$ cat config.mk
export PLATFORM = asap7
export DESIGN_NAME = mem_arbiter_flat
export DESIGN_NICKNAME = d
export VERILOG_FILES = /design/src/rtl/mem_arb_pkg.sv /design/src/rtl/mem_arbiter_if.sv /design/src/rtl/block_word_counter.sv /design/src/rtl/mem_arbiter.sv /design/src/flat_wrapper.sv
export SDC_FILE = /design/constraint.sdc
export NUM_CORES = 1
export LEC_CHECK = 0
export ABC_AREA = 0
export BUFFER_PORTS_ARGS = -buffer_cell BUFx2_ASAP7_75t_R
export CAP_MARGIN = 10
export CORE_MARGIN = 1
export CORE_UTILIZATION = 57
export CORNER = WC
export CTS_BUF_LIST = BUFx2_ASAP7_75t_R
export CTS_CLUSTER_SIZE = 24
export DETAILED_ROUTE_END_ITERATION = 7
export PLACE_DENSITY = 0.87
export SYNTH_ARGS = -nofsm -noshare
export SYNTH_HDL_FRONTEND = slang
export SYNTH_SLANG_ARGS = --single-unit
$ cat constraint.sdc
# times in ps, capacitances in fF
create_clock -name clk -period 650 [get_ports clk]
set_input_delay 130 -clock clk [delete_from_list [all_inputs] [get_ports clk]]
set_output_delay 130 -clock clk [all_outputs]
set_load 3 [all_outputs]
$ cat src/rtl/mem_arb_pkg.sv
// Shared definitions for the memory arbiter: state encoding, default
// timing/geometry parameters and block/counter widths.
package mem_arb_pkg;

    typedef enum logic [1:0] {
        ST_IDLE    = 2'd0,
        ST_I_FILL  = 2'd1,
        ST_D_FILL  = 2'd2,
        ST_D_WRITE = 2'd3
    } state_t;

    typedef enum logic {
        GRANT_I = 1'b0,
        GRANT_D = 1'b1
    } owner_t;

    localparam int DEF_MEM_LATENCY     = 4;
    localparam int DEF_WORDS_PER_BLOCK = 8;
    localparam int BLOCK_OFFSET_W      = 4;   // byte offset inside a 16-byte block
    localparam int CNT_W               = 4;
    localparam int ADDR_W              = 16;
    localparam int DATA_W              = 16;

endpackage

$ cat src/rtl/mem_arbiter_if.sv
// Cache-side and memory-side signals of the arbiter; slave is the arbiter's
// view, master is the view of whatever drives the caches and the memory.
interface mem_arbiter_if;
    import mem_arb_pkg::*;

    logic              i_req;
    logic [ADDR_W-1:0] i_addr;
    logic              d_req;
    logic              d_we;
    logic [ADDR_W-1:0] d_addr;
    logic [DATA_W-1:0] d_wdata;
    logic [DATA_W-1:0] mem_rdata;
    logic              mem_data_valid;

    logic              mem_en;
    logic              mem_wr;
    logic [ADDR_W-1:0] mem_addr;
    logic [DATA_W-1:0] mem_wdata;
    logic              i_grant;
    logic              d_grant;
    logic              i_data_valid;
    logic              d_data_valid;
    logic [DATA_W-1:0] rdata;
    logic              i_done;
    logic              d_done;
    logic              busy;

    modport slave (
        input  i_req, i_addr, d_req, d_we, d_addr, d_wdata, mem_rdata, mem_data_valid,
        output mem_en, mem_wr, mem_addr, mem_wdata, i_grant, d_grant,
               i_data_valid, d_data_valid, rdata, i_done, d_done, busy
    );

    modport master (
        output i_req, i_addr, d_req, d_we, d_addr, d_wdata, mem_rdata, mem_data_valid,
        input  mem_en, mem_wr, mem_addr, mem_wdata, i_grant, d_grant,
               i_data_valid, d_data_valid, rdata, i_done, d_done, busy
    );

endinterface

$ cat src/rtl/block_word_counter.sv
// Word counter for one cache block: synchronous clear, count enable and a
// flag raised when the count equals TERMINAL.
module block_word_counter
    import mem_arb_pkg::*;
#(
    parameter int TERMINAL = DEF_WORDS_PER_BLOCK
) (
    input  logic             clk,
    input  logic             rst,
    input  logic             clr,
    input  logic             en,
    output logic [CNT_W-1:0] count,
    output logic             terminal
);

    // NOTE: clocked state uses non-blocking assignments so every register
    // samples pre-edge values regardless of process ordering.
    always_ff @(posedge clk) begin
        if (!rst || clr) begin
            count <= '0;
        end else if (en) begin
            count <= count + 1'b1;
        end
    end

    assign terminal = (count == CNT_W'(TERMINAL));

endmodule

$ cat src/rtl/mem_arbiter.sv
// Arbitrates I-cache block fills, D-cache block fills and D-cache single-word
// writes onto one memory port, one transaction at a time, alternating on ties.
module mem_arbiter
    import mem_arb_pkg::*;
#(
    parameter int MEM_LATENCY     = DEF_MEM_LATENCY,
    parameter int WORDS_PER_BLOCK = DEF_WORDS_PER_BLOCK
) (
    input logic          clk,
    input logic          rst,
    mem_arbiter_if.slave bus
);

    localparam int WORD_IDX_W = BLOCK_OFFSET_W - 1;

    if (MEM_LATENCY < 1 || 2 * WORDS_PER_BLOCK != 2 ** BLOCK_OFFSET_W) begin : g_param_check
        $error("mem_arbiter: block geometry or latency parameter out of range");
    end

    state_t                     state, state_nxt;
    owner_t                     last_grant;
    logic [ADDR_W-BLOCK_OFFSET_W-1:0] base;
    logic [ADDR_W-1:0]          wr_addr;
    logic [DATA_W-1:0]          wr_data;
    logic [CNT_W-1:0]           issue_cnt, ret_cnt;
    logic                       issue_end, ret_last;
    logic                       in_fill, issue_en, ret_en, fill_done;
    logic                       any_req, pick_d;
    logic                       unused_bits;

    assign in_fill   = (state == ST_I_FILL) || (state == ST_D_FILL);
    assign issue_en  = in_fill && !issue_end;
    assign ret_en    = in_fill && bus.mem_data_valid;
    assign fill_done = ret_en && ret_last;
    assign any_req   = bus.i_req || bus.d_req;
    // On a tie the side not granted last wins.
    assign pick_d    = (bus.i_req && bus.d_req) ? (last_grant == GRANT_I) : bus.d_req;

    block_word_counter #(.TERMINAL(WORDS_PER_BLOCK)) u_issue_cnt (
        .clk      (clk),
        .rst      (rst),
        .clr      (state == ST_IDLE),
        .en       (issue_en),
        .count    (issue_cnt),
        .terminal (issue_end)
    );

    block_word_counter #(.TERMINAL(WORDS_PER_BLOCK - 1)) u_ret_cnt (
        .clk      (clk),
        .rst      (rst),
        .clr      (state == ST_IDLE),
        .en       (ret_en),
        .count    (ret_cnt),
        .terminal (ret_last)
    );

    always_ff @(posedge clk) begin
        if (!rst) begin
            state      <= ST_IDLE;
            last_grant <= GRANT_I;
            base       <= '0;
            wr_addr    <= '0;
            wr_data    <= '0;
        end else begin
            state <= state_nxt;
            if (state == ST_IDLE && any_req) begin
                last_grant <= pick_d ? GRANT_D : GRANT_I;
                base       <= pick_d ? bus.d_addr[ADDR_W-1:BLOCK_OFFSET_W]
                                     : bus.i_addr[ADDR_W-1:BLOCK_OFFSET_W];
                if (pick_d) begin
                    wr_addr <= bus.d_addr;
                    wr_data <= bus.d_wdata;
                end
            end
        end
    end

    // NOTE: next state is defaulted before the case so no path leaves it
    // unassigned, which would otherwise infer a latch.
    always_comb begin
        state_nxt = state;
        case (state)
            ST_IDLE: begin
                if (any_req) begin
                    if (!pick_d)        state_nxt = ST_I_FILL;
                    else if (bus.d_we)  state_nxt = ST_D_WRITE;
                    else                state_nxt = ST_D_FILL;
                end
            end
            ST_I_FILL, ST_D_FILL: if (fill_done) state_nxt = ST_IDLE;
            ST_D_WRITE:           state_nxt = ST_IDLE;
            default:              state_nxt = ST_IDLE;
        endcase
    end

    always_comb begin
        bus.mem_en       = 1'b0;
        bus.mem_wr       = 1'b0;
        bus.mem_addr     = '0;
        bus.mem_wdata    = '0;
        bus.i_grant      = (state == ST_I_FILL);
        bus.d_grant      = (state == ST_D_FILL) || (state == ST_D_WRITE);
        bus.i_data_valid = bus.mem_data_valid && (state == ST_I_FILL);
        bus.d_data_valid = bus.mem_data_valid && (state == ST_D_FILL);
        bus.rdata        = bus.mem_rdata;
        bus.i_done       = fill_done && (state == ST_I_FILL);
        bus.d_done       = (fill_done && (state == ST_D_FILL)) || (state == ST_D_WRITE);
        bus.busy         = (state != ST_IDLE);
        if (issue_en) begin
            bus.mem_en   = 1'b1;
            bus.mem_addr = {base, issue_cnt[WORD_IDX_W-1:0], 1'b0};
        end else if (state == ST_D_WRITE) begin
            bus.mem_en    = 1'b1;
            bus.mem_wr    = 1'b1;
            bus.mem_addr  = wr_addr;
            bus.mem_wdata = wr_data;
        end
    end

    assign unused_bits = ^{bus.i_addr[BLOCK_OFFSET_W-1:0],
                           issue_cnt[CNT_W-1:WORD_IDX_W], ret_cnt};

endmodule

$ cat src/flat_wrapper.sv
// flat-port wrapper written by rule: the top's interface ports become plain ports
module mem_arbiter_flat import mem_arb_pkg::*;
#(
    parameter int MEM_LATENCY     = DEF_MEM_LATENCY,
    parameter int WORDS_PER_BLOCK = DEF_WORDS_PER_BLOCK
)
  (clk, rst, bus_i_req, bus_i_addr, bus_d_req, bus_d_we, bus_d_addr, bus_d_wdata, bus_mem_rdata, bus_mem_data_valid, bus_mem_en, bus_mem_wr, bus_mem_addr, bus_mem_wdata, bus_i_grant, bus_d_grant, bus_i_data_valid, bus_d_data_valid, bus_rdata, bus_i_done, bus_d_done, bus_busy);
  mem_arbiter_if bus_i ();
  input logic clk;
  input logic rst;
  input wire logic [$bits(bus_i.i_req)-1:0] bus_i_req;
  input wire logic [$bits(bus_i.i_addr)-1:0] bus_i_addr;
  input wire logic [$bits(bus_i.d_req)-1:0] bus_d_req;
  input wire logic [$bits(bus_i.d_we)-1:0] bus_d_we;
  input wire logic [$bits(bus_i.d_addr)-1:0] bus_d_addr;
  input wire logic [$bits(bus_i.d_wdata)-1:0] bus_d_wdata;
  input wire logic [$bits(bus_i.mem_rdata)-1:0] bus_mem_rdata;
  input wire logic [$bits(bus_i.mem_data_valid)-1:0] bus_mem_data_valid;
  output wire logic [$bits(bus_i.mem_en)-1:0] bus_mem_en;
  output wire logic [$bits(bus_i.mem_wr)-1:0] bus_mem_wr;
  output wire logic [$bits(bus_i.mem_addr)-1:0] bus_mem_addr;
  output wire logic [$bits(bus_i.mem_wdata)-1:0] bus_mem_wdata;
  output wire logic [$bits(bus_i.i_grant)-1:0] bus_i_grant;
  output wire logic [$bits(bus_i.d_grant)-1:0] bus_d_grant;
  output wire logic [$bits(bus_i.i_data_valid)-1:0] bus_i_data_valid;
  output wire logic [$bits(bus_i.d_data_valid)-1:0] bus_d_data_valid;
  output wire logic [$bits(bus_i.rdata)-1:0] bus_rdata;
  output wire logic [$bits(bus_i.i_done)-1:0] bus_i_done;
  output wire logic [$bits(bus_i.d_done)-1:0] bus_d_done;
  output wire logic [$bits(bus_i.busy)-1:0] bus_busy;
  assign bus_i.i_req = bus_i_req;
  assign bus_i.i_addr = bus_i_addr;
  assign bus_i.d_req = bus_d_req;
  assign bus_i.d_we = bus_d_we;
  assign bus_i.d_addr = bus_d_addr;
  assign bus_i.d_wdata = bus_d_wdata;
  assign bus_i.mem_rdata = bus_mem_rdata;
  assign bus_i.mem_data_valid = bus_mem_data_valid;
  assign bus_mem_en = bus_i.mem_en;
  assign bus_mem_wr = bus_i.mem_wr;
  assign bus_mem_addr = bus_i.mem_addr;
  assign bus_mem_wdata = bus_i.mem_wdata;
  assign bus_i_grant = bus_i.i_grant;
  assign bus_d_grant = bus_i.d_grant;
  assign bus_i_data_valid = bus_i.i_data_valid;
  assign bus_d_data_valid = bus_i.d_data_valid;
  assign bus_rdata = bus_i.rdata;
  assign bus_i_done = bus_i.i_done;
  assign bus_d_done = bus_i.d_done;
  assign bus_busy = bus_i.busy;
  mem_arbiter #(.MEM_LATENCY(MEM_LATENCY), .WORDS_PER_BLOCK(WORDS_PER_BLOCK)) u_core (.clk(clk), .rst(rst), .bus(bus_i));
endmodule
==> summary.txt, run 1 <==
Outcome -> finished, final reports clean
Simple-Gate Fraction of Synth Area -> 23.3%
Iter 0 DRT Violations -> 125
Synth cell types -> 28
TNS Setup -> 0 ps
Static Leakage -> 557 nW
Adder-cell share of the synthesized area -> 0%
Xor/xnor share of the synthesized area -> 1.41%
Crit path buf inv count -> 2
Final Net Count -> 435
Flops & latches, synth -> 55
Largest family of logic cells by synthesized area -> simple AND/OR/NAND/NOR gates
N_diodes -> 0
Drt wl/cell -> 1.83 um
Syn Nets -> 405
Hold path endpoint -> u_core.wr_data[2]
FF+latch area -> 16.0 um2
Sequential share of power -> 51.5%
Gr usage total -> 8.21%
Worst Setup Start Kind -> flip-flop
M4 wire len -> 80 um
Power density over cell area -> 4260 nW/um2
Min cycle time layout -> 612 ps
Complex-gate fraction of the synthesized area -> 20.4%
Cell taking the most area after synthesis -> DFFHQNx1
Worst path arrival time -> 482 ps
Post-DRT Antenna Nets -> 0
CTS tree -> done
CTS Root Cell -> BUFx2
Clock power frac -> 16.8%
Die X -> 10.9 um
Worst reg2reg path startpoint -> u_core.state[1]
Ranking of synthesized cells by area -> DFFHQNx1 35%, BUFx6f 9.6%, NAND2x1 9.6%, OA211x2 8.5%, BUFx2 5.9%
Max-cap violations -> 0
Setup CP Type -> reg2out
CTS Sinks -> 55
Total Wirelength -> 789 um
M3 routed WL -> 342 um
Yosys top cell area share -> 35.2%
NetSw -> 0.0664 mW
CTS resizes -> 0
Clk Latency, worst-skew pair -> 91 ps
RSZ-0062 raised after global routing -> no
Class of the worst hold path -> in2reg
Clock transition at path regs -> 82 ps
Share of cells above drive strength 1 -> 47.0%
Synthesized area per cell -> 0.136 um2
Primary FF master, synth -> DFFHQNx1
Post-CTS Hold Buffers -> 0
Pins over their slew limit -> 0
DRC -> 0
Crit-path cells -> OR2x2 -> BUFx6f -> OAI22x1 -> BUFx2
H-tree depth -> 2
Worst-case clock buffer depth -> 2
IO Port Bufs -> 90
Reg2reg path depth -> 5
IO Count -> 127
Number of placement rows -> 32
Area growth syn-to-layout -> 3.08%
Hold Vio Cnt, Final -> 0
Vias per inst -> 6.87
HPWL after detailed placement -> 566 um
Period utilization -> 94.1%
Comb pwr share -> 31.7%
Yosys warnings -> 1
Vias in the first global route -> 2,892
Sw frac -> 33.3%
Mapped cell area -> 45.5 um2
First-pass GRT wire length -> 1.31 mm
Fillcell total -> 421
R2r setup slk -> 179 ps
Post-route M2 wirelength -> 320 um
Post-CTS Setup Repair Bufs -> 0
GRT Residual Overflow -> 0
Largest net degree at the start of global routing -> 51
Post-Syn Instances -> 335
Fmax -> 1630 MHz
CP Max Fanout -> 23
Req. time, crit path -> 520 ps
Routed vias -> 2,953
Area occupied by multi-input gates -> 20.6 um2
Sequential cell area fraction in the yosys report -> 35.2%
CTS Buf Count -> 5
Hold Path Cell Cnt -> 2
HP Start -> bus_d_wdata[2]
Slew margin rel. -> 22.7%
CP max stage cell -> DFFHQNx1
Layout Cells excl Fill -> 430
Setup crit end kind -> primary output
CP delay by family, top -> flip-flops
FFs w/ async S/R, synth -> 0%
Starting Density -> 59.5%
Worst r2r dst -> u_core.wr_addr[7]
Placed cells -> 419
GP Congestion -> 0.520
Total core area -> 76.5 um2
Clock skew -> 11.4 ps
Int Power -> 0.133 mW
Worst path max stage delay -> 137 ps
Worst VDD drop -> 1.16 mV
DIE AREA -> 120 um2
Initial DRT Pass Iterations -> 3
Least-Margin Pin Slew -> 247 ps
Chip height -> 10.9 um
Setup-failing EPs final -> 0
==> cell type report <==
class | instances | area share (%)
tap | 64 | 3.98
clock inverter | 3 | 0.497
sequential | 55 | 34.2
clock buffer | 5 | 0.777
multi-input combinational | 196 | 43.8
inverter | 10 | 1.12
timing repair buffer | 97 | 15.6
==> layer usage <==
| layer | part of all wire [%] | track usage (%) |
|---|---|---|
| M7 | 0 | 0 |
| M6 | 0 | 0.160 |
| M5 | 5.7 | 3.66 |
| M4 | 10 | 3.36 |
| M3 | 43 | 14.5 |
| M2 | 41 | 18.9 |
==> cell usage after synthesis (all sizes together) (4+ instances only) <==
cell type,number
BUF,74
DFFHQN,55
NAND2,50
OA211,33
AND2,23
AND3,20
NOR2,19
OAI22,15
AO221,12
INV,10
OR3,4
==> logic make-up after synthesis <==
group,after synthesis
XOR/XNOR,4
AND/OR/NAND/NOR,120
AO/OA/AOI/OAI,72
buffers and inverters,84
flip-flops,55
==> cell usage in the layout, fill, tap and decap left out, drive strengths merged <==
| master | netlist | layout |
|---|---|---|
| XNOR2 | 2 | 2 |
| OAI22 | 15 | 15 |
| AO211 | 1 | 1 |
| AO21 | 3 | 3 |
| OR5 | 1 | 1 |
| OR4 | 2 | 2 |
| AO32 | 2 | 2 |
| XOR2 | 2 | 2 |
| AND3 | 20 | 20 |
| NOR2 | 19 | 19 |
| OA211 | 33 | 33 |
| AND2 | 23 | 23 |
| BUF | 74 | 102 |
| INV | 10 | 13 |
| OA21 | 2 | 2 |
| OR2 | 1 | 1 |
| DFFHQN | 55 | 55 |
| AO31 | 1 | 1 |
| OR3 | 4 | 4 |
| NAND2 | 50 | 50 |
| OAI21 | 3 | 3 |
| AO221 | 12 | 12 |
==> per-stage QoR <==
stage | hold WS (ps) | setup slack, ps | util (%) | instance area (um2) | total power, mW
2_1_floorplan | 97.5 | 184 | - | 45.5 | 0.175
3_3_place_gp | 99.6 | 139 | 60.0 | 45.9 | 0.166
3_5_place_dp | 100 | 135 | 60.0 | 45.9 | 0.167
4_1_cts | 72.3 | 21.4 | 60.8 | 46.5 | 0.198
5_1_grt | 65.4 | 16.5 | 61.3 | 46.9 | 0.206
6_report | 71.5 | 38.1 | 61.3 | 46.9 | 0.200
==> sequential cells by signal, indices dropped and copies added (netlist names) <==
name,flops
u_core.wr_addr,16
u_core.last_grant,1
u_core.u_issue_cnt.count,4
u_core.base,12
u_core.wr_data,16
u_core.u_ret_cnt.count,4
u_core.state,2
==> power by group through the flow <==
| stage | combinational, mW | sequential, mW | clock [mW] |
|---|---|---|---|
| finish | 0.0632 | 0.103 | 0.0336 |
| global route | 0.0668 | 0.104 | 0.0357 |
| detailed placement | 0.0609 | 0.106 | 0 |
| global placement | 0.0602 | 0.106 | 0 |
| floorplan | 0.0704 | 0.104 | 0 |
| CTS | 0.0612 | 0.103 | 0.0339 |
==> worst max-delay path by stage <==
| stage | start | endpoint | slack [ps] | cells after the start |
|---|---|---|---|---|
| 6_report | u_core.state[1] | bus_mem_addr[3] | 38 | 4 |
| 5_1_grt | u_core.state[1] | bus_mem_addr[3] | 17 | 4 |
| 4_1_cts | u_core.state[1] | bus_mem_addr[7] | 21 | 4 |
| 3_5_place_dp | u_core.state[1] | bus_mem_addr[7] | 135 | 4 |
| 3_3_place_gp | u_core.state[1] | bus_mem_addr[8] | 139 | 4 |
| 2_1_floorplan | u_core.state[1] | bus_mem_addr[10] | 184 | 5 |
No activity file was read; power rests on OpenSTA's default activity.
==> inputs of run 2 (changes only) <==
==> constraint.sdc (replaced) <==
# times in ps, capacitances in fF
create_clock -name clk -period 790 [get_ports clk]
set_input_delay 158 -clock clk [delete_from_list [all_inputs] [get_ports clk]]
set_output_delay 158 -clock clk [all_outputs]
set_load 3 [all_outputs]
==> run 2 against run 1 <==
Effect of this change:
- die area is the same
- sequential share of layout area grew 0.33 points
- critical path depth is the same
- non-clock buffer count shrank 3
- cell count shrank 0.70%
- global-route usage shrank 0.33 points
- critical path type unchanged
- largest cell class unchanged
==> summary.txt, run 2 (same netlist as run 1, synthesis figures left out) <==
Most common cell after layout, fill and taps aside -> BUFx2
Worst Setup Start Kind -> flip-flop
Commonest non-fill, non-tap cells in the layout -> 97 x BUFx2, 55 x DFFHQNx1, 50 x NAND2x1
HPWL after detailed placement -> 547 um (-3.3%)
NetSw -> 0.0529 mW (-20%)
Worst-case clock buffer depth -> 2 (unchanged)
CTS Sinks -> 55 (unchanged)
Vias per inst -> 6.74 (-1.8%)
Largest net degree at the start of global routing -> 51 (unchanged)
Hold Vio Cnt, Final -> 0 (unchanged)
Area growth syn-to-layout -> 2.08%
TNS Setup -> 0 ps (unchanged)
CP Max Fanout -> 25 (+8.7%)
Req. time, crit path -> 632 ps (+112 ps)
Area occupied by multi-input gates -> 20.6 um2 (unchanged)
Total core area -> 76.5 um2 (unchanged)
Setup-failing EPs final -> 0 (unchanged)
Post-DRT Antenna Nets -> 0 (unchanged)
Sequential share of power -> 52.7% (+1.2 points)
Gr usage total -> 7.88% (-0.33 points)
IO Count -> 127 (unchanged)
FF+latch area -> 16.0 um2 (unchanged)
Clock power frac -> 16.2% (-0.6 points)
Setup crit end kind -> primary output
Clock transition at path regs -> 72 ps (-10 ps)
Clk Latency, worst-skew pair -> 85 ps (-6 ps)
Share of cells above drive strength 1 -> 46.6% (-0.44 points)
First-pass GRT wire length -> 1.26 mm (-4.1%)
Total Wirelength -> 768 um (-2.7%)
CP max stage cell -> OR2x2
Layout Cells excl Fill -> 427 (-0.70%)
CTS resizes -> 0 (unchanged)
Crit-path cells -> OR2x2 -> BUFx3 -> OAI22x1 -> BUFx2
Chip height -> 10.9 um (unchanged)
CP delay by family, top -> simple AND/OR/NAND/NOR gates
Class of the worst hold path -> reg2reg
RSZ-0062 raised after global routing -> no
Power density over cell area -> 3460 nW/um2 (-19%)
Initial DRT Pass Iterations -> 3 (unchanged)
IO Port Bufs -> 90 (unchanged)
Max-cap violations -> 0 (unchanged)
GRT Residual Overflow -> 0 (unchanged)
GP Congestion -> 0.521 (+0.27%)
Pins over their slew limit -> 0 (unchanged)
Iter 0 DRT Violations -> 72 (-42%)
Post-CTS Hold Buffers -> 0 (unchanged)
H-tree depth -> 2 (unchanged)
Placed cells -> 419 (unchanged)
CTS tree -> done
Comb pwr share -> 31.2% (-0.5 points)
Setup WS post-layout -> 100 ps (+62.1 ps)
Clock skew -> 7.83 ps (-3.53 ps)
Fmax -> 1450 MHz
Final Net Count -> 432 (-0.69%)
Setup CP Type -> reg2out
DIE AREA -> 120 um2 (unchanged)
Sw frac -> 32.9% (-0.33 points)
DRC -> 0 (unchanged)
Vias in the first global route -> 2,803 (-3.1%)
Worst path arrival time -> 532 ps (+50 ps)
Regs by FF count -> u_core.wr_addr x16, u_core.wr_data x16, u_core.base x12
CTS Buf Count -> 5 (unchanged)
Starting Density -> 59.5% (unchanged)
Die X -> 10.9 um (unchanged)
Period utilization -> 87.3%
Worst slack at placement -> 208 ps (+72.4 ps)
Int Power -> 0.107 mW (-19%)
N_diodes -> 0 (unchanged)
Least-Margin Pin Slew -> 231 ps (-16.1 ps)
Routed vias -> 2,879 (-2.5%)
Post-CTS Setup Repair Bufs -> 0 (unchanged)
Min cycle time layout -> 690 ps
Worst VDD drop -> 1.18 mV (+1.6%)
Worst hold slack -> 101 ps (+29.2 ps)
Number of placement rows -> 32 (unchanged)
Worst path max stage delay -> 139 ps (+2 ps)
Crit path buf inv count -> 2 (unchanged)
Final core occ -> 60.7% (-0.59 points)
CTS Root Cell -> BUFx2
Fillcell total -> 410 (-2.6%)
Slew margin rel. -> 27.7% (+5.0 points)
Drt wl/cell -> 1.80 um (-2.0%)
Outcome -> finished, final reports clean
Static Leakage -> 548 nW (-1.7%)
==> run 2: per-layer routing <==
| layer | routed length, um | global-route usage [%] | up-vias | share of wire, % |
|---|---|---|---|---|
| M7 | 0 | 0 | - | 0 |
| M6 | 0 | 0.160 | 0 | 0 |
| M5 | 43 | 3.17 | 6 | 5.6 |
| M4 | 74 | 3.49 | 74 | 9.6 |
| M3 | 338 | 14.4 | 170 | 44 |
| M2 | 311 | 17.7 | 1474 | 40 |
| M1 | - | - | 1155 | - |
==> run 2: final timing paths <==
kind / startpoint / to / slack [ps] / cells past startpoint
hold / removal: u_core.u_ret_cnt.count[2] / u_core.u_ret_cnt.count[2] / 101 / 2
setup reg to reg: u_core.state[1] / u_core.wr_data[7] / 295 / 5
setup / recovery: u_core.state[1] / bus_mem_addr[8] / 100 / 4
hold reg to reg: u_core.u_ret_cnt.count[2] / u_core.u_ret_cnt.count[2] / 101 / 2
==> run 2: cell type report <==
cell class              instances  share of cell area, %
inverters                      10                   1.13
multi-input cells             196                   44.3
clock buffers                   5                  0.785
clock inverters                 3                  0.408
flip-flops and latches         55                   34.5
well taps                      64                   4.02
repair buffers                 94                   14.9
==> run 2: worst register-to-register path: stages (launching register included) <==
cell      delay [ps]
DFFHQNx1         133
AND2x4            58
INVx6             14
AO211x2          107
BUFx2            104
OA211x2           59
==> run 2: power groups by stage <==
stage	registers, mW	clock network [mW]	logic, mW
floorplan	0.0859	0	0.0580
global placement	0.0870	0	0.0497
detailed placement	0.0872	0	0.0500
CTS	0.0846	0.0268	0.0502
global route	0.0852	0.0285	0.0527
finish	0.0846	0.0260	0.0501
==> run 2: metrics by stage <==
stage / power [mW] / cell area [um2]
after floorplan: 0.144 / 45.5
after global placement: 0.137 / 45.9
after detailed placement: 0.137 / 45.9
after CTS: 0.162 / 46.5
after global routing: 0.166 / 46.5
final: 0.161 / 46.5
==> inputs of run 3 (changes only) <==
--- a/config.mk
+++ b/config.mk
@@ -6,15 +6,16 @@
 export NUM_CORES = 1
 export LEC_CHECK = 0
 export ABC_AREA = 0
-export BUFFER_PORTS_ARGS = -buffer_cell BUFx2_ASAP7_75t_R
 export CAP_MARGIN = 10
 export CORE_MARGIN = 1
-export CORE_UTILIZATION = 57
+export CORE_UTILIZATION = 66
 export CORNER = WC
 export CTS_BUF_LIST = BUFx2_ASAP7_75t_R
 export CTS_CLUSTER_SIZE = 24
 export DETAILED_ROUTE_END_ITERATION = 7
-export PLACE_DENSITY = 0.87
+export DONT_BUFFER_PORTS = 1
+export PLACE_DENSITY = 0.83
+export SKIP_CTS_REPAIR_TIMING = 1
 export SYNTH_ARGS = -nofsm -noshare
 export SYNTH_HDL_FRONTEND = slang
 export SYNTH_SLANG_ARGS = --single-unit
==> run 3 against run 2 <==
Effect of this change:
- wire length decreased by 4.8%
- setup slack gained 21 ps
- clock-buffer cell count up 1
- sequential share of layout area grew 6.0 points
- utilization decreased by 1.6 points
- maximum frequency rose by 3.1%
- first-iteration DRC count is 1.4% lower
- clock skew increased by 1.0 ps
- sequential power about the same
- die area shrank 11%
==> summary.txt, run 3 (same netlist as run 1, synthesis figures left out) <==
M3 routed WL -> 309 um (-8.6%)
Vias in the first global route -> 2,345 (-16%)
Worst hold slack -> 61.9 ps (-38.9 ps)
NetSw -> 0.0484 mW (-8.5%)
GRT Residual Overflow -> 0 (unchanged)
Setup crit end kind -> primary output
Least-Margin Pin Slew -> 229 ps (-2.36 ps)
Gr usage total -> 8.26% (+0.37 points)
Area growth syn-to-layout -> -13.0%
H-tree depth -> 2 (unchanged)
Worst path arrival time -> 511 ps (-21 ps)
Commonest non-fill, non-tap cells in the layout -> 55 x DFFHQNx1, 50 x NAND2x1, 33 x OA211x2
Iter 0 DRT Violations -> 71 (-1.4%)
Drt wl/cell -> 2.22 um (+23%)
Slew margin rel. -> 28.4% (+0.74 points)
Period utilization -> 84.7% (-2.6 points)
N_diodes -> 0 (unchanged)
Initial DRT Pass Iterations -> 4 (+1)
Req. time, crit path -> 632 ps (about the same)
DRC -> 0 (unchanged)
Clock power frac -> 16.2% (about the same)
Starting Density -> 68.0% (+8.5 points)
Vias per inst -> 7.63 (+13%)
Outcome -> finished, final reports clean
Worst VDD drop -> 0.971 mV (-18%)
DIE AREA -> 106 um2 (-11%)
Worst Setup Start Kind -> flip-flop
Setup WS post-layout -> 121 ps (+20.9 ps)
Post-route M2 wirelength -> 276 um (-11%)
GP Congestion -> 0.546 (+4.6%)
Share of cells above drive strength 1 -> 28.1% (-18 points)
Post-DRT Antenna Nets -> 0 (unchanged)
Hold Vio Cnt, Final -> 0 (unchanged)
First-pass GRT wire length -> 1.15 mm (-8.3%)
Setup CP Type -> reg2out
IO Count -> 127 (unchanged)
Pins over their slew limit -> 0 (unchanged)
Chip height -> 10.3 um (-5.8%)
Worst-case clock buffer depth -> 2 (unchanged)
Clock skew -> 8.85 ps (+1.02 ps)
Sequential share of power -> 56.2% (+3.5 points)
Number of placement rows -> 30 (-6.3%)
Worst slack at placement -> 229 ps (+21.0 ps)
CTS tree -> done
Total core area -> 66.9 um2 (-13%)
CTS Buf Count -> 5 (unchanged)
Largest net degree at the start of global routing -> 51 (unchanged)
Die X -> 10.3 um (-5.8%)
Overall power -> 0.150 mW (-6.4%)
Fmax -> 1500 MHz (+3.1%)
Int Power -> 0.102 mW (-5.3%)
RSZ-0062 raised after global routing -> no
Total Wirelength -> 731 um (-4.8%)
Sw frac -> 32.2% (-0.75 points)
Comb pwr share -> 27.6% (-3.6 points)
Routed vias -> 2,518 (-13%)
Final Net Count -> 341 (-21%)
IO Port Bufs -> 0 (-100%)
Regs by FF count -> u_core.wr_addr x16, u_core.wr_data x16, u_core.base x12
Class of the worst hold path -> in2reg
Static Leakage -> 418 nW (-24%)
TNS Setup -> 0 ps (unchanged)
Min cycle time layout -> 669 ps (-20.9 ps)
Setup-failing EPs final -> 0 (unchanged)
R2r setup slk -> 258 ps (-38 ps)
CTS Root Cell -> BUFx2
HPWL after detailed placement -> 505 um (-7.8%)
Most common cell after layout, fill and taps aside -> DFFHQNx1
CP Max Fanout -> 23 (-8.0%)
Max-cap violations -> 0 (unchanged)
Clk Latency, worst-skew pair -> 84 ps (about the same)
Power density over cell area -> 3800 nW/um2 (+9.8%)
CTS Sinks -> 55 (unchanged)
M4 wire len -> 98 um (+32%)
Clock transition at path regs -> 68 ps (-4 ps)
[run 3: cell types whose count changed in the layout (fill, tap and decap cells not counted)]
cell / previous run / this run
INVx3: 1 / 0
INVx2: 3 / 1
BUFx2: 97 / 7
[run 3: path summary, 6_finish.rpt]
| check | depth (start not counted) | startpoint | endpoint |
|---|---|---|---|
| setup / recovery | 3 | u_core.state[1] | bus_mem_wdata[6] |
| hold / removal | 1 | rst | u_core.base[1] |
| hold reg to reg | 2 | u_core.base[9] | u_core.base[9] |
| setup reg to reg | 5 | u_core.state[1] | u_core.wr_data[9] |
[run 3: metrics by stage]
step,area (um2),cells,utilization (%)
2_1_floorplan,45.5,335,-
3_3_place_gp,39.1,324,58.5
3_5_place_dp,39.1,324,58.5
4_1_cts,39.6,330,59.2
5_1_grt,39.6,330,59.2
6_report,39.6,330,59.2
[run 3: final cells by class]
class	count	area (um2)
clock buffers	6	0.437
fillers	358	27.3
inverters	10	0.525
multi-input cells	196	20.6
flip-flops and latches	55	16.0
well taps	60	1.75
repair buffers	3	0.277
[run 3: power groups by stage]
stage	Sequential, mW	Combinational [mW]	Clock, mW
6_report	0.0845	0.0415	0.0243
5_1_grt	0.0852	0.0435	0.0261
4_1_cts	0.0845	0.0417	0.0246
3_5_place_dp	0.0872	0.0415	0
3_3_place_gp	0.0870	0.0411	0
2_1_floorplan	0.0859	0.0580	0
[run 3: routing by layer]
metal  part of all wire, %  track usage, %  vias to the layer above
M1                       -               -                      971
M2                      38            18.1                     1293
M3                      42            14.2                      182
M4                      13            4.90                       70
M5                     6.4            3.58                        2
M6                       0          0.0604                        0
M7                       0               0                        -
[run 3: worst max-delay path, cell delays in order, from the launching register on]
cell      delay (ps)
DFFHQNx1         136
OR2x2            144
BUFx3             92
NOR2x1            47
